Note: the PDK is modified. The flow below ran on ASAP7 with modified .lib files, in which the cells' delays, pin capacitances and power were randomly rescaled. The results are therefore not those of the original ASAP7. The other PDK files (.lef, .gds, wire RC) are unchanged.

$ cat config.mk
export PLATFORM = asap7
export DESIGN_NAME = hidden_dense_seq
export DESIGN_NICKNAME = d
export VERILOG_FILES = /design/src/rtl/hidden_dense_seq_pkg.sv /design/src/rtl/hidden_dense_seq_requant.sv /design/src/rtl/hidden_dense_seq.sv
export SDC_FILE = /design/constraint.sdc
export NUM_CORES = 2
export LEC_CHECK = 0
export BC_NLDM_LIB_FILES = /design/modified/asap7sc7p5t_AO_RVT_FF_nldm_211120.lib /design/modified/asap7sc7p5t_INVBUF_RVT_FF_nldm_220122.lib /design/modified/asap7sc7p5t_OA_RVT_FF_nldm_211120.lib /design/modified/asap7sc7p5t_SIMPLE_RVT_FF_nldm_211120.lib /design/modified/asap7sc7p5t_SEQ_RVT_FF_nldm_220123.lib
export BUFFER_PORTS_ARGS = -buffer_cell BUFx2_ASAP7_75t_R
export CAP_MARGIN = 5
export CORE_ASPECT_RATIO = 0.6
export CORE_MARGIN = 2
export CORE_UTILIZATION = 55
export CORNER = BC
export DETAILED_ROUTE_END_ITERATION = 8
export PLACE_DENSITY = 0.77
export SYNTH_ARGS = -nofsm -noshare
export SYNTH_HDL_FRONTEND = slang
export SYNTH_SLANG_ARGS = --single-unit
$ cat constraint.sdc
# times in ps, capacitances in fF
create_clock -name clk -period 1720 [get_ports clk]
set_input_delay 86 -clock clk [delete_from_list [all_inputs] [get_ports clk]]
set_output_delay 86 -clock clk [all_outputs]
set_load 5 [all_outputs]
$ cat src/rtl/hidden_dense_seq_pkg.sv
// Shared types and default coefficients for the sequential dense hidden layer.
// Q4.12 sample type, accumulator sizing, FSM state enum, default weights/biases.
package hidden_pkg;

    typedef logic signed [15:0] q412_t;

    localparam int unsigned FRAC_BITS = 12;
    localparam int unsigned ACC_W     = 40;

    localparam q412_t HID_W [0:15][0:7] = '{16{'{8{16'sh0100}}}};
    localparam q412_t HID_B [0:15]      = '{16{16'sh0000}};

    typedef enum logic [1:0] {
        COLLECT,
        COMPUTE,
        EMIT
    } state_t;

endpackage

$ cat src/rtl/hidden_dense_seq_requant.sv
// q412_requant: rescales a MAC accumulator to Q4.12, adds the bias and saturates.
// Clamps negatives to zero when HIDDEN_DENSE_RELU_EN is defined.
module q412_requant
    import hidden_pkg::*;
(
    input  logic signed [ACC_W-1:0] acc,
    input  q412_t                   bias,
    output q412_t                   res
);

    logic signed [ACC_W-1:0] shifted;
    logic signed [ACC_W-1:0] biased;
    logic                    pos_ovf;
    logic                    neg_ovf;

    always_comb begin
        shifted = acc >>> FRAC_BITS;
        biased  = shifted + {{(ACC_W-16){bias[15]}}, bias};
        // Representable in 16 bits only when every bit above bit 15 copies the sign.
        pos_ovf = !biased[ACC_W-1] && (|biased[ACC_W-2:15]);
        neg_ovf =  biased[ACC_W-1] && !(&biased[ACC_W-2:15]);
        if (pos_ovf) begin
            res = 16'sh7FFF;
        end else if (neg_ovf) begin
            res = 16'sh8000;
        end else begin
            res = biased[15:0];
        end
`ifdef HIDDEN_DENSE_RELU_EN
        if (res[15]) begin
            res = '0;
        end
`endif
    end

endmodule

$ cat src/rtl/hidden_dense_seq.sv
// hidden_dense_seq: time-multiplexed fully-connected layer, one shared MAC, parallel Q4.12 outputs.
// Optional ReLU activation selected by the HIDDEN_DENSE_RELU_EN macro (in q412_requant).
module hidden_dense_seq
    import hidden_pkg::*;
#(
    parameter int unsigned N_IN  = 8,
    parameter int unsigned N_OUT = 16,
    parameter q412_t W [0:N_OUT-1][0:N_IN-1] = HID_W,
    parameter q412_t B [0:N_OUT-1]           = HID_B
) (
    input  logic  clk,
    input  logic  reset,
    input  logic  in_valid,
    output logic  in_ready,
    input  q412_t in_data,
    output q412_t out_data [0:N_OUT-1],
    output logic  out_valid
);

    localparam int unsigned XW = (N_IN > 1) ? $clog2(N_IN) : 1;
    localparam int unsigned IW = $clog2(N_IN + 1);
    localparam int unsigned JW = (N_OUT > 1) ? $clog2(N_OUT) : 1;

    state_t                  state;
    state_t                  state_n;
    logic [XW-1:0]           k;
    logic [IW-1:0]           i;
    logic [JW-1:0]           j;
    logic [XW-1:0]           xi;
    q412_t                   xbuf [0:N_IN-1];
    q412_t                   res  [0:N_OUT-1];
    logic signed [ACC_W-1:0] acc;
    logic signed [31:0]      xa;
    logic signed [31:0]      wa;
    logic signed [31:0]      prod;
    logic signed [ACC_W-1:0] prod_ext;
    q412_t                   fin;
    logic                    accept;
    logic                    last_beat;
    logic                    fin_cyc;
    logic                    last_neuron;

    always_comb begin
        in_ready    = (state == COLLECT);
        accept      = in_valid && in_ready;
        last_beat   = accept && (k == XW'(N_IN - 1));
        fin_cyc     = (state == COMPUTE) && (i == IW'(N_IN));
        last_neuron = (j == JW'(N_OUT - 1));
        // i reaches N_IN only on the finalise cycle, where the product is unused.
        xi          = i[XW-1:0];
        xa          = {{16{xbuf[xi][15]}}, xbuf[xi]};
        wa          = {{16{W[j][xi][15]}}, W[j][xi]};
        prod        = xa * wa;
        prod_ext    = {{(ACC_W-32){prod[31]}}, prod};
    end

    always_comb begin
        state_n = state;
        case (state)
            COLLECT: if (last_beat) state_n = COMPUTE;
            COMPUTE: if (fin_cyc && last_neuron) state_n = EMIT;
            EMIT:    state_n = COLLECT;
            default: state_n = COLLECT;
        endcase
    end

    always_ff @(posedge clk or posedge reset) begin
        if (reset) begin
            state <= COLLECT;
        end else begin
            state <= state_n;
        end
    end

    q412_requant u_requant (
        .acc  (acc),
        .bias (B[j]),
        .res  (fin)
    );

    always_ff @(posedge clk or posedge reset) begin
        if (reset) begin
            k         <= '0;
            i         <= '0;
            j         <= '0;
            acc       <= '0;
            out_valid <= 1'b0;
            xbuf      <= '{default: '0};
            res       <= '{default: '0};
            out_data  <= '{default: '0};
        end else begin
            out_valid <= 1'b0;
            case (state)
                COLLECT: begin
                    if (accept) begin
                        xbuf[k] <= in_data;
                        k       <= last_beat ? '0 : k + 1'b1;
                    end
                end
                COMPUTE: begin
                    if (fin_cyc) begin
                        res[j] <= fin;
                        acc    <= '0;
                        i      <= '0;
                        j      <= last_neuron ? '0 : j + 1'b1;
                    end else begin
                        acc <= acc + prod_ext;
                        i   <= i + 1'b1;
                    end
                end
                EMIT: begin
                    out_data  <= res;
                    out_valid <= 1'b1;
                end
                default: ;
            endcase
        end
    end

endmodule

$ cat asap7_excerpts/config.mk
# From asap7/config.mk (excerpt)
# A value set with ?= is a default, which the design's own settings replace.
export DONT_USE_CELLS          = *x1p*_ASAP7* *xp*_ASAP7*
export DONT_USE_CELLS          += SDF* ICG*
export PLACE_DENSITY ?= 0.60
export MIN_ROUTING_LAYER       ?= M2
export MIN_CLK_ROUTING_LAYER   ?= M4
export MAX_ROUTING_LAYER       ?= M7
$ cat asap7_excerpts/tech.lef
# From asap7/lef/asap7_tech_1x_201209.lef (excerpt)
LAYER M2
  TYPE ROUTING ;
  DIRECTION HORIZONTAL ;
  WIDTH 0.018 ;
  PITCH 0.045 0.036 ;
END M2
LAYER M3
  TYPE ROUTING ;
  DIRECTION VERTICAL ;
  PITCH 0.036 ;
  WIDTH 0.018 ;
END M3
LAYER M4
  TYPE ROUTING ;
  DIRECTION HORIZONTAL ;
  PITCH 0.048 ;
  WIDTH 0.024 ;
END M4
LAYER M5
  TYPE ROUTING ;
  DIRECTION VERTICAL ;
  PITCH 0.048 ;
  WIDTH 0.024 ;
END M5
LAYER M6
  TYPE ROUTING ;
  DIRECTION HORIZONTAL ;
  PITCH 0.064 ;
  WIDTH 0.032 ;
END M6
LAYER M7
  TYPE ROUTING ;
  DIRECTION VERTICAL ;
  PITCH 0.064 ;
  WIDTH 0.032 ;
  TYPE ROUTING ;
  DIRECTION VERTICAL ;
END M7
# From asap7/lef/asap7sc7p5t_28_R_1x_220121a.lef (excerpt)
SITE asap7sc7p5t
  CLASS CORE ;
  SIZE 0.054 BY 0.270 ;
END asap7sc7p5t
$ cat asap7_excerpts/setRC.tcl
# From asap7/setRC.tcl (excerpt)
# kohm/um and fF/um, for estimates until the routed wires are extracted.
set_layer_rc -layer M2 -resistance 4.62311E-02 -capacitance 1.84542E-01
set_layer_rc -layer M3 -resistance 3.63251E-02 -capacitance 1.53955E-01
set_layer_rc -layer M4 -resistance 2.03083E-02 -capacitance 1.89434E-01
set_layer_rc -layer M5 -resistance 1.93005E-02 -capacitance 1.71593E-01
set_layer_rc -layer M6 -resistance 1.18619E-02 -capacitance 1.76146E-01
set_layer_rc -layer M7 -resistance 1.25311E-02 -capacitance 1.47030E-01
set_wire_rc -signal -resistance 3.23151E-02 -capacitance 1.73323E-01
set_wire_rc -clock -resistance 5.13971E-02 -capacitance 1.44549E-01
$ cat asap7_excerpts/modified/cells.lib
/* Modified .lib (not the original ASAP7 values) */
/* Excerpt of the modified library that the flow read. Cells: for some kinds of gate, the type with
   the most instances after synthesis. It also covers part of the worst setup path after layout.
   Some of that path's arcs have their delay table, with only the index points near the path's slews
   and loads. Of an arc's conditions, only those that set its delay on the path are kept. The other
   tables are samples, cut to their first index points. Units and nominal conditions, the same in
   each file, are given once. Other cells, attributes and tables are omitted. */
/* /design/modified/asap7sc7p5t_AO_RVT_FF_nldm_211120.lib (modified) */
library (asap7sc7p5t_AO_RVT_FF_nldm_211120) {
  delay_model : table_lookup;
  capacitive_load_unit (1,ff);
  leakage_power_unit : "1pW";
  time_unit : "1ps";
  voltage_unit : "1V";
  nom_voltage : 0.77;
  lu_table_template (delay_template_7x7_x1) {
    variable_1 : input_net_transition;
    variable_2 : total_output_net_capacitance;
  }
  cell (AO21x1_ASAP7_75t_R) {
    area : 0.08748;
    leakage_power () {
      value : 67.2524;
    }
    pin (Y) {
      direction : output;
      function : "(A1 * A2) + (B)";
      max_capacitance : 46.08;
      timing () {
        related_pin : "A1";
        timing_sense : positive_unate;
        timing_type : combinational;
        cell_rise (delay_template_7x7_x1) {
          index_1 ("5, 10, 20");
          index_2 ("0.72, 1.44");
          values ( \
            "17.843, 21.1346", \
            "19.1135, 22.4105", \
            "21.217, 24.5743" \
          );
        }
      }
    }
    pin (A1) {
      direction : input;
      capacitance : 0.427806;
    }
    pin (A2) {
      direction : input;
      capacitance : 0.437579;
    }
    pin (B) {
      direction : input;
      capacitance : 0.437779;
    }
  }
}
/* /design/modified/asap7sc7p5t_INVBUF_RVT_FF_nldm_220122.lib (modified) */
library (asap7sc7p5t_INVBUF_RVT_FF_nldm_211120) {
  lu_table_template (delay_template_7x7_x1) {
    variable_1 : input_net_transition;
    variable_2 : total_output_net_capacitance;
  }
  cell (BUFx2_ASAP7_75t_R) {
    area : 0.0729;
    leakage_power () {
      value : 70.4527;
    }
    pin (Y) {
      direction : output;
      function : "A";
      max_capacitance : 92.16;
    }
    pin (A) {
      direction : input;
      capacitance : 0.571272;
    }
  }
  cell (BUFx6f_ASAP7_75t_R) {
    area : 0.1458;
    pin (Y) {
      direction : output;
      function : "A";
      max_capacitance : 184.32;
      timing () {
        related_pin : "A";
        timing_sense : positive_unate;
        timing_type : combinational;
        cell_fall (delay_template_7x7_x1) {
          index_1 ("80, 160, 320");
          index_2 ("46.08, 92.16, 184.32");
          values ( \
            "60.3793, 84.138, 131.308", \
            "72.6106, 96.2181, 143.391", \
            "90.6994, 114.399, 161.544" \
          );
        }
      }
    }
    pin (A) {
      direction : input;
      capacitance : 1.31983;
    }
  }
  cell (INVx1_ASAP7_75t_R) {
    area : 0.04374;
    leakage_power () {
      value : 25.7668;
    }
    pin (Y) {
      direction : output;
      function : "!A";
      max_capacitance : 46.08;
      timing () {
        related_pin : "A";
        timing_sense : negative_unate;
        timing_type : combinational;
        cell_rise (delay_template_7x7_x1) {
          index_1 ("20, 40");
          index_2 ("11.52, 23.04");
          values ( \
            "54.9706, 97.6295", \
            "65.1506, 107.98" \
          );
        }
      }
    }
    pin (A) {
      direction : input;
      capacitance : 0.670042;
    }
  }
}
/* /design/modified/asap7sc7p5t_OA_RVT_FF_nldm_211120.lib (modified) */
library (asap7sc7p5t_OA_RVT_FF_nldm_211120) {
  lu_table_template (delay_template_7x7_x1) {
    variable_1 : input_net_transition;
    variable_2 : total_output_net_capacitance;
  }
  power_lut_template (power_template_7x7_x1) {
    variable_1 : input_transition_time;
    variable_2 : total_output_net_capacitance;
  }
  cell (OA21x2_ASAP7_75t_R) {
    area : 0.10206;
    leakage_power () {
      value : 118.393;
    }
    pin (Y) {
      direction : output;
      function : "(A1 * B) + (A2 * B)";
      max_capacitance : 92.16;
      timing () {
        related_pin : "B";
        timing_sense : positive_unate;
        timing_type : combinational;
        when : "(A1 * !A2)";
        cell_rise (delay_template_7x7_x1) {
          index_1 ("20, 40, 80, 160");
          index_2 ("1.44, 2.88");
          values ( \
            "20.6354, 23.4103", \
            "23.6672, 26.5144", \
            "28.0305, 30.9351", \
            "33.8446, 36.9352" \
          );
        }
      }
      internal_power () {
        related_pin : "B";
        when : "(!A1 * A2)";
        rise_power (power_template_7x7_x1) {
          index_1 ("5, 10, 20");
          index_2 ("1.44, 2.88");
          values ( \
            "0.216678, 0.226705", \
            "0.21079, 0.220152", \
            "0.206044, 0.212743" \
          );
        }
      }
    }
    pin (A1) {
      direction : input;
      capacitance : 0.531787;
    }
    pin (A2) {
      direction : input;
      capacitance : 0.557701;
    }
    pin (B) {
      direction : input;
      capacitance : 0.547236;
    }
  }
}
/* /design/modified/asap7sc7p5t_SIMPLE_RVT_FF_nldm_211120.lib (modified) */
library (asap7sc7p5t_SIMPLE_RVT_FF_nldm_250407) {
  lu_table_template (delay_template_7x7) {
    variable_1 : input_net_transition;
    variable_2 : total_output_net_capacitance;
  }
  power_lut_template (power_template_7x7) {
    variable_1 : input_transition_time;
    variable_2 : total_output_net_capacitance;
  }
  cell (AND2x2_ASAP7_75t_R) {
    area : 0.08748;
    cell_leakage_power : 71.2838;
    leakage_power () {
      value : 71.2838;
    }
    pin (Y) {
      direction : output;
      function : "(A * B)";
      max_capacitance : 92.16;
      timing () {
        related_pin : "A";
        timing_sense : positive_unate;
        timing_type : combinational;
        cell_rise (delay_template_7x7) {
          index_1 ("5, 10");
          index_2 ("1.44, 2.88, 5.76");
          values ( \
            "12.754, 14.9379, 18.7051", \
            "13.6053, 15.7871, 19.5493" \
          );
        }
      }
    }
    pin (A) {
      direction : input;
      capacitance : 0.395869;
    }
    pin (B) {
      direction : input;
      capacitance : 0.403908;
    }
  }
  cell (MAJx2_ASAP7_75t_R) {
    area : 0.13122;
    cell_leakage_power : 84.7251;
    leakage_power () {
      value : 84.7251;
    }
    pin (Y) {
      direction : output;
      function : "(A * B) + (A * C) + (B * C)";
      max_capacitance : 92.16;
      timing () {
        related_pin : "A";
        timing_sense : positive_unate;
        timing_type : combinational;
        cell_rise (delay_template_7x7) {
          index_1 ("5, 10, 20");
          index_2 ("1.44, 2.88");
          values ( \
            "20.7648, 23.9774", \
            "22.5695, 25.7771", \
            "26.1394, 29.3375" \
          );
        }
      }
    }
    pin (A) {
      direction : input;
      capacitance : 0.468663;
    }
    pin (B) {
      direction : input;
      capacitance : 0.887997;
    }
    pin (C) {
      direction : input;
      capacitance : 0.764713;
    }
  }
  cell (NAND2x1_ASAP7_75t_R) {
    area : 0.08748;
    cell_leakage_power : 89.818;
    leakage_power () {
      value : 89.818;
    }
    pin (Y) {
      direction : output;
      function : "(!A) + (!B)";
      max_capacitance : 46.08;
      timing () {
        related_pin : "B";
        timing_sense : negative_unate;
        timing_type : combinational;
        cell_rise (delay_template_7x7) {
          index_1 ("80, 160, 320");
          index_2 ("0.72, 1.44, 2.88");
          values ( \
            "24.272, 30.682, 40.81", \
            "34.3841, 42.6312, 56.1191", \
            "50.7418, 61.6568, 79.1728" \
          );
        }
      }
      internal_power () {
        related_pin : "B";
        rise_power (power_template_7x7) {
          index_1 ("5, 10");
          index_2 ("0.72, 1.44");
          values ( \
            "0.31597, 0.345458", \
            "0.288184, 0.313767" \
          );
        }
      }
    }
    pin (A) {
      direction : input;
      capacitance : 0.960292;
    }
    pin (B) {
      direction : input;
      capacitance : 0.961689;
    }
  }
  cell (NOR2x1_ASAP7_75t_R) {
    area : 0.08748;
    cell_leakage_power : 54.5888;
    leakage_power () {
      value : 54.5888;
    }
    pin (Y) {
      direction : output;
      function : "(!A * !B)";
      max_capacitance : 46.08;
    }
    pin (A) {
      direction : input;
      capacitance : 0.784397;
    }
    pin (B) {
      direction : input;
      capacitance : 0.795017;
    }
  }
  cell (NOR2x2_ASAP7_75t_R) {
    area : 0.1458;
    pin (Y) {
      direction : output;
      function : "(!A * !B)";
      max_capacitance : 92.16;
      timing () {
        related_pin : "B";
        timing_sense : negative_unate;
        timing_type : combinational;
        cell_fall (delay_template_7x7) {
          index_1 ("80, 160");
          index_2 ("46.08, 92.16");
          values ( \
            "82.4575, 136.105", \
            "106.529, 162.142" \
          );
        }
      }
    }
    pin (A) {
      direction : input;
      capacitance : 1.51798;
    }
    pin (B) {
      direction : input;
      capacitance : 1.60314;
    }
  }
  cell (OR3x1_ASAP7_75t_R) {
    area : 0.08748;
    cell_leakage_power : 44.4121;
    leakage_power () {
      value : 44.4121;
    }
    pin (Y) {
      direction : output;
      function : "(A) + (B) + (C)";
      max_capacitance : 46.08;
      timing () {
        related_pin : "A";
        timing_sense : positive_unate;
        timing_type : combinational;
        cell_rise (delay_template_7x7) {
          index_1 ("5, 10, 20");
          index_2 ("0.72, 1.44");
          values ( \
            "12.5818, 15.2033", \
            "14.3542, 16.979", \
            "16.7751, 19.4378" \
          );
        }
      }
    }
    pin (A) {
      direction : input;
      capacitance : 0.529493;
    }
    pin (B) {
      direction : input;
      capacitance : 0.496681;
    }
    pin (C) {
      direction : input;
      capacitance : 0.523477;
    }
  }
  cell (TIEHIx1_ASAP7_75t_R) {
    area : 0.04374;
    cell_leakage_power : 0.544853;
    leakage_power () {
      value : 0.544853;
    }
    pin (H) {
      direction : output;
      function : "1";
    }
  }
  cell (XNOR2x2_ASAP7_75t_R) {
    area : 0.16038;
    cell_leakage_power : 108.055;
    leakage_power () {
      value : 108.055;
    }
    pin (Y) {
      direction : output;
      function : "(A * B) + (!A * !B)";
      max_capacitance : 92.16;
      timing () {
        related_pin : "A";
        timing_sense : non_unate;
        timing_type : combinational;
        cell_rise (delay_template_7x7) {
          index_1 ("5, 10, 20");
          index_2 ("1.44, 2.88");
          values ( \
            "22.1868, 24.6129", \
            "23.423, 25.8549", \
            "25.5868, 28.0156" \
          );
        }
      }
    }
    pin (A) {
      direction : input;
      capacitance : 0.85497;
    }
    pin (B) {
      direction : input;
      capacitance : 0.801329;
    }
  }
}
/* /design/modified/asap7sc7p5t_SEQ_RVT_FF_nldm_220123.lib (modified) */
library (asap7sc7p5t_SEQ_RVT_FF_nldm_220123) {
  lu_table_template (delay_template_7x7) {
    variable_1 : input_net_transition;
    variable_2 : total_output_net_capacitance;
  }
  power_lut_template (passive_power_template_7x1) {
    variable_1 : input_transition_time;
  }
  cell (DFFASRHQNx1_ASAP7_75t_R) {
    area : 0.37908;
    leakage_power () {
      value : 110.589;
    }
    pin (QN) {
      direction : output;
      function : "IQN";
      max_capacitance : 46.08;
      timing () {
        related_pin : "CLK";
        timing_sense : non_unate;
        timing_type : rising_edge;
        cell_fall (delay_template_7x7) {
          index_1 ("5, 10, 20");
          index_2 ("0.72, 1.44");
          values ( \
            "42.0008, 46.5068", \
            "43.7628, 48.2746", \
            "46.9853, 51.49" \
          );
        }
      }
    }
    pin (CLK) {
      direction : input;
      capacitance : 0.503152;
      internal_power () {
        when : "(!D * !RESETN * !SETN * !QN)";
        rise_power (passive_power_template_7x1) {
          index_1 ("5, 10");
          values ( \
            "0.36126, 0.356033" \
          );
        }
      }
    }
    pin (D) {
      direction : input;
      capacitance : 0.623429;
    }
    pin (RESETN) {
      direction : input;
      capacitance : 0.802909;
    }
    pin (SETN) {
      direction : input;
      capacitance : 1.16446;
    }
    ff (IQN,IQNN) {
      clear : "!SETN";
      clocked_on : "CLK";
      next_state : "!D";
      preset : "!RESETN";
    }
  }
}
# results with the modified .lib
=== Word level (Yosys, flattened, before mapping) ===
Memory sizes are Yosys's and may differ from the RTL's.
Cells that the tools add are included.

* Output and inout bits: 258
* Word-level logic and storage cells: 111
* Memories kept: 2
* Bits in read-only memories: 2,304
* Input port bits: 19
* Register bits after elaboration: 694

{| class="wikitable"
|+ Memories
! name !! depth !! width !! read ports !! clocked after memory_dff !! write ports !! RTL line !! text
|-
| (name not given) || 16 || 128 || 1 || 0 || 0 || hidden_dense_seq.sv:52 || <nowiki>wa = {{16{W[j][xi][15]}}, W[j][xi]};</nowiki>
|-
| (name not given) || 16 || 16 || 1 || 0 || 0 || hidden_dense_seq.sv:77 || <nowiki>.bias (B[j]),</nowiki>
|}

* Equality and inequality tests: 7
* Bitwise logic cells: 3
* $lt $le $gt $ge: 5
* Add/sub/neg operators: 5
* $mul: 1
* Multiplexer cells: 26
* Reduce and logical (&&, ||, !) cells: 16

{| class="wikitable"
|+ Operators by type and width
! operator !! count
|-
| bitwise mux 256 bit || 1
|-
| two-way mux 128 bit || 2
|-
| two-way mux 16 bit || 10
|-
| bitwise mux 128 bit || 1
|-
| binary-select mux 16 bit (select 3 bit) || 2
|-
| demux 16 bit (select 4 bit) || 1
|-
| demux 16 bit (select 3 bit) || 1
|-
| adder 40 x 32 -> 40 bit || 1
|-
| two-way mux 40 bit || 1
|-
| multiplier 16 x 16 -> 32 bit || 1
|-
| adder 28 x 16 -> 29 bit || 1
|-
| AND reduction 24 bit || 1
|-
| OR reduction 24 bit || 1
|-
| adder 4 x 1 -> 4 bit (second input constant) || 2
|-
| equality test 4 bit (second input constant) || 2
|-
| greater-or-equal comparator 4 bit (second input constant) || 2
|-
| logical AND 1 bit || 8
|-
| two-way mux 4 bit || 2
|-
| inverter 3 -> 4 bit || 2
|-
| AND reduction 2 bit || 3
|-
| greater-or-equal comparator 5 bit (second input constant) || 1
|-
| < comparator 5 x 1 -> 1 bit (second input constant) || 1
|-
| inverter 4 -> 5 bit || 1
|-
| < comparator 4 x 1 -> 1 bit (second input constant) || 1
|-
| other kinds (11) || 14
|}

=== Depth between registers and ports, before layout ===
* Depth in word-level cells: 11
* Gate-level depth with buffers: 21
* Gate-level depth less buffers: 19

=== By module ===
From an unflattened synthesis, not the netlist that was laid out.

* Cell total of the unflattened synthesis: 3,397
* Area total of the unflattened synthesis: 511.568 um2

{| class="wikitable"
|+ By module, submodules not included
! module !! area an instance (um2) !! cells each !! instances
|-
| hidden_dense_seq || 474.973 || 3,079 || 1
|-
| q412_requant || 36.596 || 318 || 1
|}

=== Worst setup path after synthesis ===
OpenSTA, ideal clock, no wires.

* Path kind: register to register
* From: register i[1]
* To: register acc[36]
* Buffers on the path: 2
* Required time: 1,703.1 ps
* Setup time: 16.9 ps
* Arrival: 588.2 ps
* Stages on the path, launching flop included: 22
* Path slack: 1,114.9 ps
* Cells stage by stage: DFFASRHQNx1 -> BUFx3 -> AND2x2 -> AO21x1 -> AO22x1 -> OR4x1 -> XNOR2x2 -> XNOR2x2 -> INVx1 -> FAx1 -> INVx1 -> OA211x2 -> OR4x1 -> AO22x1 -> OA33x2 -> OR3x1 -> AO21x1 -> AO21x1 -> AOI21x1 -> OA211x2 -> AO221x1 -> BUFx2

* Word-level cells in the longest chain between the ends: 7
* Elaborated cells on any way between the ends: 12

{| class="wikitable"
|+ Ends and longest elaborated chain
! element !! RTL line !! text
|-
| start, declared || hidden_dense_seq.sv:27 || <nowiki>logic [IW-1:0] i;</nowiki>
|-
| start signal, assigned || hidden_dense_seq.sv:108 || <nowiki>i <= i + 1'b1;</nowiki>
|-
| inverter 3 -> 4 bit (not written as such) || hidden_dense_seq.sv:51, hidden_dense_seq.sv:52 ||
|-
| binary-select mux 16 bit (select 3 bit), on equally long branches || hidden_dense_seq.sv:51, hidden_dense_seq.sv:52 ||
|-
| two-way mux 16 bit, on equally long branches (2 in a row) || hidden_dense_seq.sv:51, hidden_dense_seq.sv:52 ||
|-
| multiplier 16 x 16 -> 32 bit || hidden_dense_seq.sv:53 || <nowiki>prod = xa * wa;</nowiki>
|-
| adder 40 x 32 -> 40 bit || hidden_dense_seq.sv:107 || <nowiki>acc <= acc + prod_ext;</nowiki>
|-
| two-way mux 40 bit (*) || hidden_dense_seq.sv:101 || <nowiki>if (fin_cyc) begin</nowiki>
|-
| end signal, assigned || hidden_dense_seq.sv:107 ||
|-
| end, declared || hidden_dense_seq.sv:32 || <nowiki>logic signed [ACC_W-1:0] acc;</nowiki>
|}

Mark *: on every way between the ends. The rest lies on a longest branch, timed or not. The select of a mux whose other input is x is not followed.
A chain may end at the register's enable or synchronous reset.

=== Worst setup path in the final report ===
* From: register state[0]
* To: register out_data[63] (netlist bit)

* Word-level cells in the longest chain between the ends: 1

{| class="wikitable"
|+ Ends and longest elaborated chain
! element !! RTL line !! text
|-
| start, declared || hidden_dense_seq.sv:24 || <nowiki>state_t state;</nowiki>
|-
| start signal, assigned || hidden_dense_seq.sv:71 || <nowiki>state <= state_n;</nowiki>
|-
| equality test 2 bit || hidden_dense_seq.sv:93 || <nowiki>case (state)</nowiki>
|-
| end signal, assigned || hidden_dense_seq.sv:112 || <nowiki>out_data <= res;</nowiki>
|-
| end, declared || hidden_dense_seq.sv:16 || <nowiki>output q412_t out_data [0:N_OUT-1],</nowiki>
|}

No other way between the ends.

=== Use of the excerpt's cells after synthesis ===
{| class="wikitable"
|+ Instances and area
! library cell !! count !! area of all instances (um2)
|-
| DFFASRHQNx1 || 686 || 260.049
|-
| NAND2x1 || 471 || 41.203
|-
| OA21x2 || 464 || 47.356
|-
| INVx1 || 322 || 14.084
|-
| AO21x1 || 269 || 23.532
|-
| NOR2x1 || 216 || 18.896
|-
| BUFx2 || 199 || 14.507
|-
| AND2x2 || 107 || 9.360
|-
| XNOR2x2 || 54 || 8.661
|-
| OR3x1 || 49 || 4.287
|-
| MAJx2 || 8 || 1.050
|-
| BUFx6f || 1 || 0.146
|-
| TIEHIx1 || 1 || 0.044
|-
| other types (30) || 280 || 34.409
|-
| all cells || 3,127 || 477.582
|}

=== Slew, load and delay along the final worst setup path ===
With extracted wires. A load is pins plus wire; the timer also models wire resistance, so a delay can differ from the table's value at that load.

* Path kind: register to register
* Launch clock arrival: 95.5 ps

{| class="wikitable"
|+ Arcs
! library cell !! timing arc !! edge in and out !! wire delay to the input (ps) !! input transition (ps) !! load (fF) !! arc delay (ps) !! output arrival (ps)
|-
| DFFASRHQNx1 || CLK->QN || rise->fall || 0.0 || 19.2 || 1.36 || 50.7 || 146.2
|-
| INVx1 || A->Y || fall->rise || 0.1 || 21.3 || 16.17 || 71.1 || 217.5
|-
| NOR2x2 || B->Y || rise->fall || 4.6 || 147.2 || 58.73 || 97.3 || 319.3
|-
| BUFx3 || A->Y || fall->fall || 38.7 || 223.0 || 63.17 || 95.7 || 453.8
|-
| BUFx3 || A->Y || fall->fall || 39.3 || 199.5 || 66.76 || 109.4 || 602.4
|-
| BUFx6f || A->Y || fall->fall || 12.9 || 172.2 || 104.69 || 70.6 || 685.8
|-
| NAND2x1 || B->Y || fall->rise || 90.9 || 299.3 || 0.76 || 49.2 || 826.0
|-
| OA21x2 || B->Y || rise->rise || 0.1 || 53.9 || 0.68 || 23.7 || 849.8
|}

* Arrival: 849.8 ps
* Required time: 1,801.2 ps
* Path slack: 951.4 ps

# results with the modified .lib
==> results list <==
* Status: finished, violations left
- Violations in the final reports: max-slew violations
- Routability-driven placement finished with a final weighted congestion of 0.5961.
- Buffers added to address setup during post-CTS repair amount to 0.
- Category of the worst setup path capture point: register
- The biggest area contributor in the post-synthesis netlist is DFFASRHQNx1.
- Entering global routing, the biggest net connects 119 pins.
- Cells after Synth: 3,127
* Initial core utilization: 0.5614
- Of all nets on the critical path, the largest fanout is 118.
* Hold buffer count at cts: 0
- The number of cells on the worst reg-to-reg path is 7.
- Of the post-synthesis cell area, the dominant cell type holds 0.5445.
- Headroom to the max-slew limit came out at -0.1766.
- Data on the critical path arrives at its endpoint at 850 ps.
* Type of the worst min-delay path: input port to asynchronous set/reset pin
- Setup violations, final: 0
* Number of vias in the routed layout: 31.76k
- Residual DRC count: 0
- Fraction of final layout cells with drive strength greater than 1: 0.2671
- CTS built an H-tree with a depth of 2.
- Critical R2R Capture: out_data[63]
- Sequential element share of the synthesized area: 0.5445
* Register bit count reported by yosys: 686
- Syn Std Cell Area: 477.6 um^2
* Port buffer count: 276
- For this run, the number of Yosys warnings is 1.
- The tree is rooted in a BUFx8.
* Final HPWL from detailed placement: 7331 um
- Pin slew with the least headroom to its limit: 376.5 ps
* Layout Area Growth over Synthesis: 12.36%
* Routed length on M3: 4915 um
- The repair_antennas step left the layout with diodes totalling 0.
- Total chip power: 928.9 uW
- The number of clock buffers added by TritonCTS is 34.
- For this run, the total global-route usage over all layers was measured as 0.1097.
* Clock Skew: 9.909 ps
- In this run the mean area of a mapped cell was 0.1527 um^2.
* Die Y-Extent: 26.83 um
* RSZ-0062 raised after global routing: no
- Dividing the detail-routed wire length by the instance count gives 2.553 um.
- Clock tree buffer depth: 3
- Clock-pin slew reported for the worst setup and hold paths after clock tree synthesis: 19 ps
* Proportion of power drawn by flip-flops and latches: 0.452
- Flop-to-flop setup slack: 951 ps
- Main flop type after synthesis: DFFASRHQNx1
* Via count of the first global-routing pass: 26.74k
- Internal power comes to 686.7 uW.
- The max-slew violation count is 81.
* Start of the worst register-to-register path: state[0]
* Standard-cell row count: 83
- Counting flops with an async set or reset pin after synthesis yields a share of 1.000.
- Top-count cell post-synth: DFFASRHQNx1
- Power density relative to cell area: 1731 mW/mm^2
- Ports: 277
- VDD IR max: 1.978 mV
* Total overflow reported by the global router: 0
- The share of total power dissipated in the clock network is 0.516.
* Post-route minimum period: 768.6 ps
- TritonCTS built the clock tree.
- For this block, wires on M2 add up to 3996 um.
- The die covers 0.001128 mm^2.
- TritonRoute pass-1 iters: 4
- Post-route fraction of the period consumed by the critical path: 0.4469
- Library cells used by synthesis: 43
- Kind of critical path: register to register
- Horizontal die dimension: 42.04 um
* Number of max-cap violations: 0
- Final setup TNS: 0 ps
- Fraction of power spent switching nets: 0.2605
* Top cells by count, synth: 686 x DFFASRHQNx1, 471 x NAND2x1, 464 x OA21x2
- Clock sinks: 686
- In the final design database the tool counted 3,968 nets.
- Detail Route M4 WL: 1492 um
* Top cells by area, synth: DFFASRHQNx1 54%, OA21x2 9.9%, NAND2x1 8.6%
- The first global-routing pass estimated 15,940 um of wire.
- STA puts the critical path data required time at 1801 ps.
- The floorplan step defined a core boundary enclosing 850.7 um^2.
- Once detail routing completed, the nets flagged for antenna violations numbered 0.
- Via count normalized by instance count: 7.598
- Wires add up to 10,670 um.
- The critical path ends at out_data[63].
* Clock latency on the worst-skew pair: 99 ps
- For this run, the top clock speed supported by timing is 1301 MHz.
* Startpoint type of the worst setup path: register
- The hold violation total from the final report is 0.
- The most critical setup path has its startpoint at state[0].
* Leak Pwr: 262.2 nW
* Share of total power in combinational logic: 0.032
- Post-cts repair resize count: 0
- Final hold slack: 0.8422 ps
- Total net switching power: 241.9 uW
- Number of DRC violations after detailed-routing iteration 0: 925
==> worst min-delay path by stage <==
stage          endpoint         from  slack [ps]  cells after the start
2_1_floorplan   acc[10]      acc[10]          45                      1
3_3_place_gp    acc[10]      acc[10]          47                      1
3_5_place_dp    acc[10]      acc[10]          47                      1
4_1_cts        xbuf[62]  in_data[14]           8                      2
5_1_grt         res[55]        reset         0.4                      2
6_report        res[55]        reset         0.8                      2
==> per-stage QoR <==
step	cells	util	area (um^2)	setup WS [ps]
final	4180	0.6308	536.6	951.4
after global routing	4180	0.6308	536.6	964.5
after CTS	4177	0.6302	536.1	1006
after detailed placement	4117	0.6136	522.0	1014
after global placement	4111	0.6123	520.9	1025
after floorplan	3812	-	507.6	702.3
==> cells in the final DEF, fill, tap and decap left out, types with 12 or more instances in the layout <==
cell and n:
BUFx2 278, OR2x2 12, OAI21x1 18, OA211x2 17, DFFASRHQNx1 686, TIEHIx1 686, INVx1 321, XNOR2x2 54
OAI22x1 13, OR4x1 15, BUFx16f 30, AO21x1 269, AO22x1 18, AND2x2 107, AND4x1 12, OR3x1 49
AND3x1 55, NAND2x1 471, AOI21x1 26, NOR3x1 12, NOR2x1 215, XOR2x2 15, OA21x2 464, AO221x1 14
BUFx3 14
==> per-layer routing <==
metal,part of all wire,up-vias,track usage
M1,-,11030,-
M2,0.37,17930,0.2911
M3,0.46,2513,0.2060
M4,0.14,283,0.02873
M5,0.025,4,0.01703
M6,0.00019,0,0
M7,0,-,0
==> layout make-up <==
type / count / area [um^2]
clock buffers: 46 / 12.16
clock inverters: 14 / 1.939
fillers: 4323 / 314.1
inverters: 323 / 14.23
multi-input cells: 1911 / 188.2
flip-flops and latches: 686 / 260.0
well taps: 208 / 6.065
tie cells: 686 / 30.01
repair buffers: 306 / 23.97
==> state kept, by name, summed over array words and instances, names as in the netlist <==
register	cells
out_valid	1
j	4
k	3
res	256
xbuf	128
i	4
out_data	256
state	2
acc	32
==> critical path: stages (launching register included) <==
cell         delay (ps)
DFFASRHQNx1          51
INVx1                71
NOR2x2               97
BUFx3                96
BUFx3               109
BUFx6f               71
NAND2x1              49
OA21x2               24
==> cells by family (layout without fill, tap and decap cells) <==
| family | count (synthesis) | in the layout | share of synthesized area |
|---|---|---|---|
| adder cells (fa/ha/maj) | 9 | 9 | 0.002625 |
| other | 1 | 686 | 0.00009159 |
| buffers and inverters | 529 | 689 | 0.06142 |
| AO/OA/AOI/OAI | 873 | 873 | 0.1883 |
| XOR/XNOR | 70 | 70 | 0.02354 |
| AND/OR/NAND/NOR | 959 | 959 | 0.1795 |
| flip-flops | 686 | 686 | 0.5445 |
==> power groups by stage <==
stage | clock (mW) | sequential, mW | combinational, mW
final | 0.479 | 0.420 | 0.0302
after global routing | 0.498 | 0.419 | 0.0327
after CTS | 0.482 | 0.420 | 0.0294
after detailed placement | 0 | 0.433 | 0.0294
after global placement | 0 | 0.433 | 0.0294
after floorplan | 0 | 0.448 | 0.0235
No activity file was read; power rests on OpenSTA's default activity.
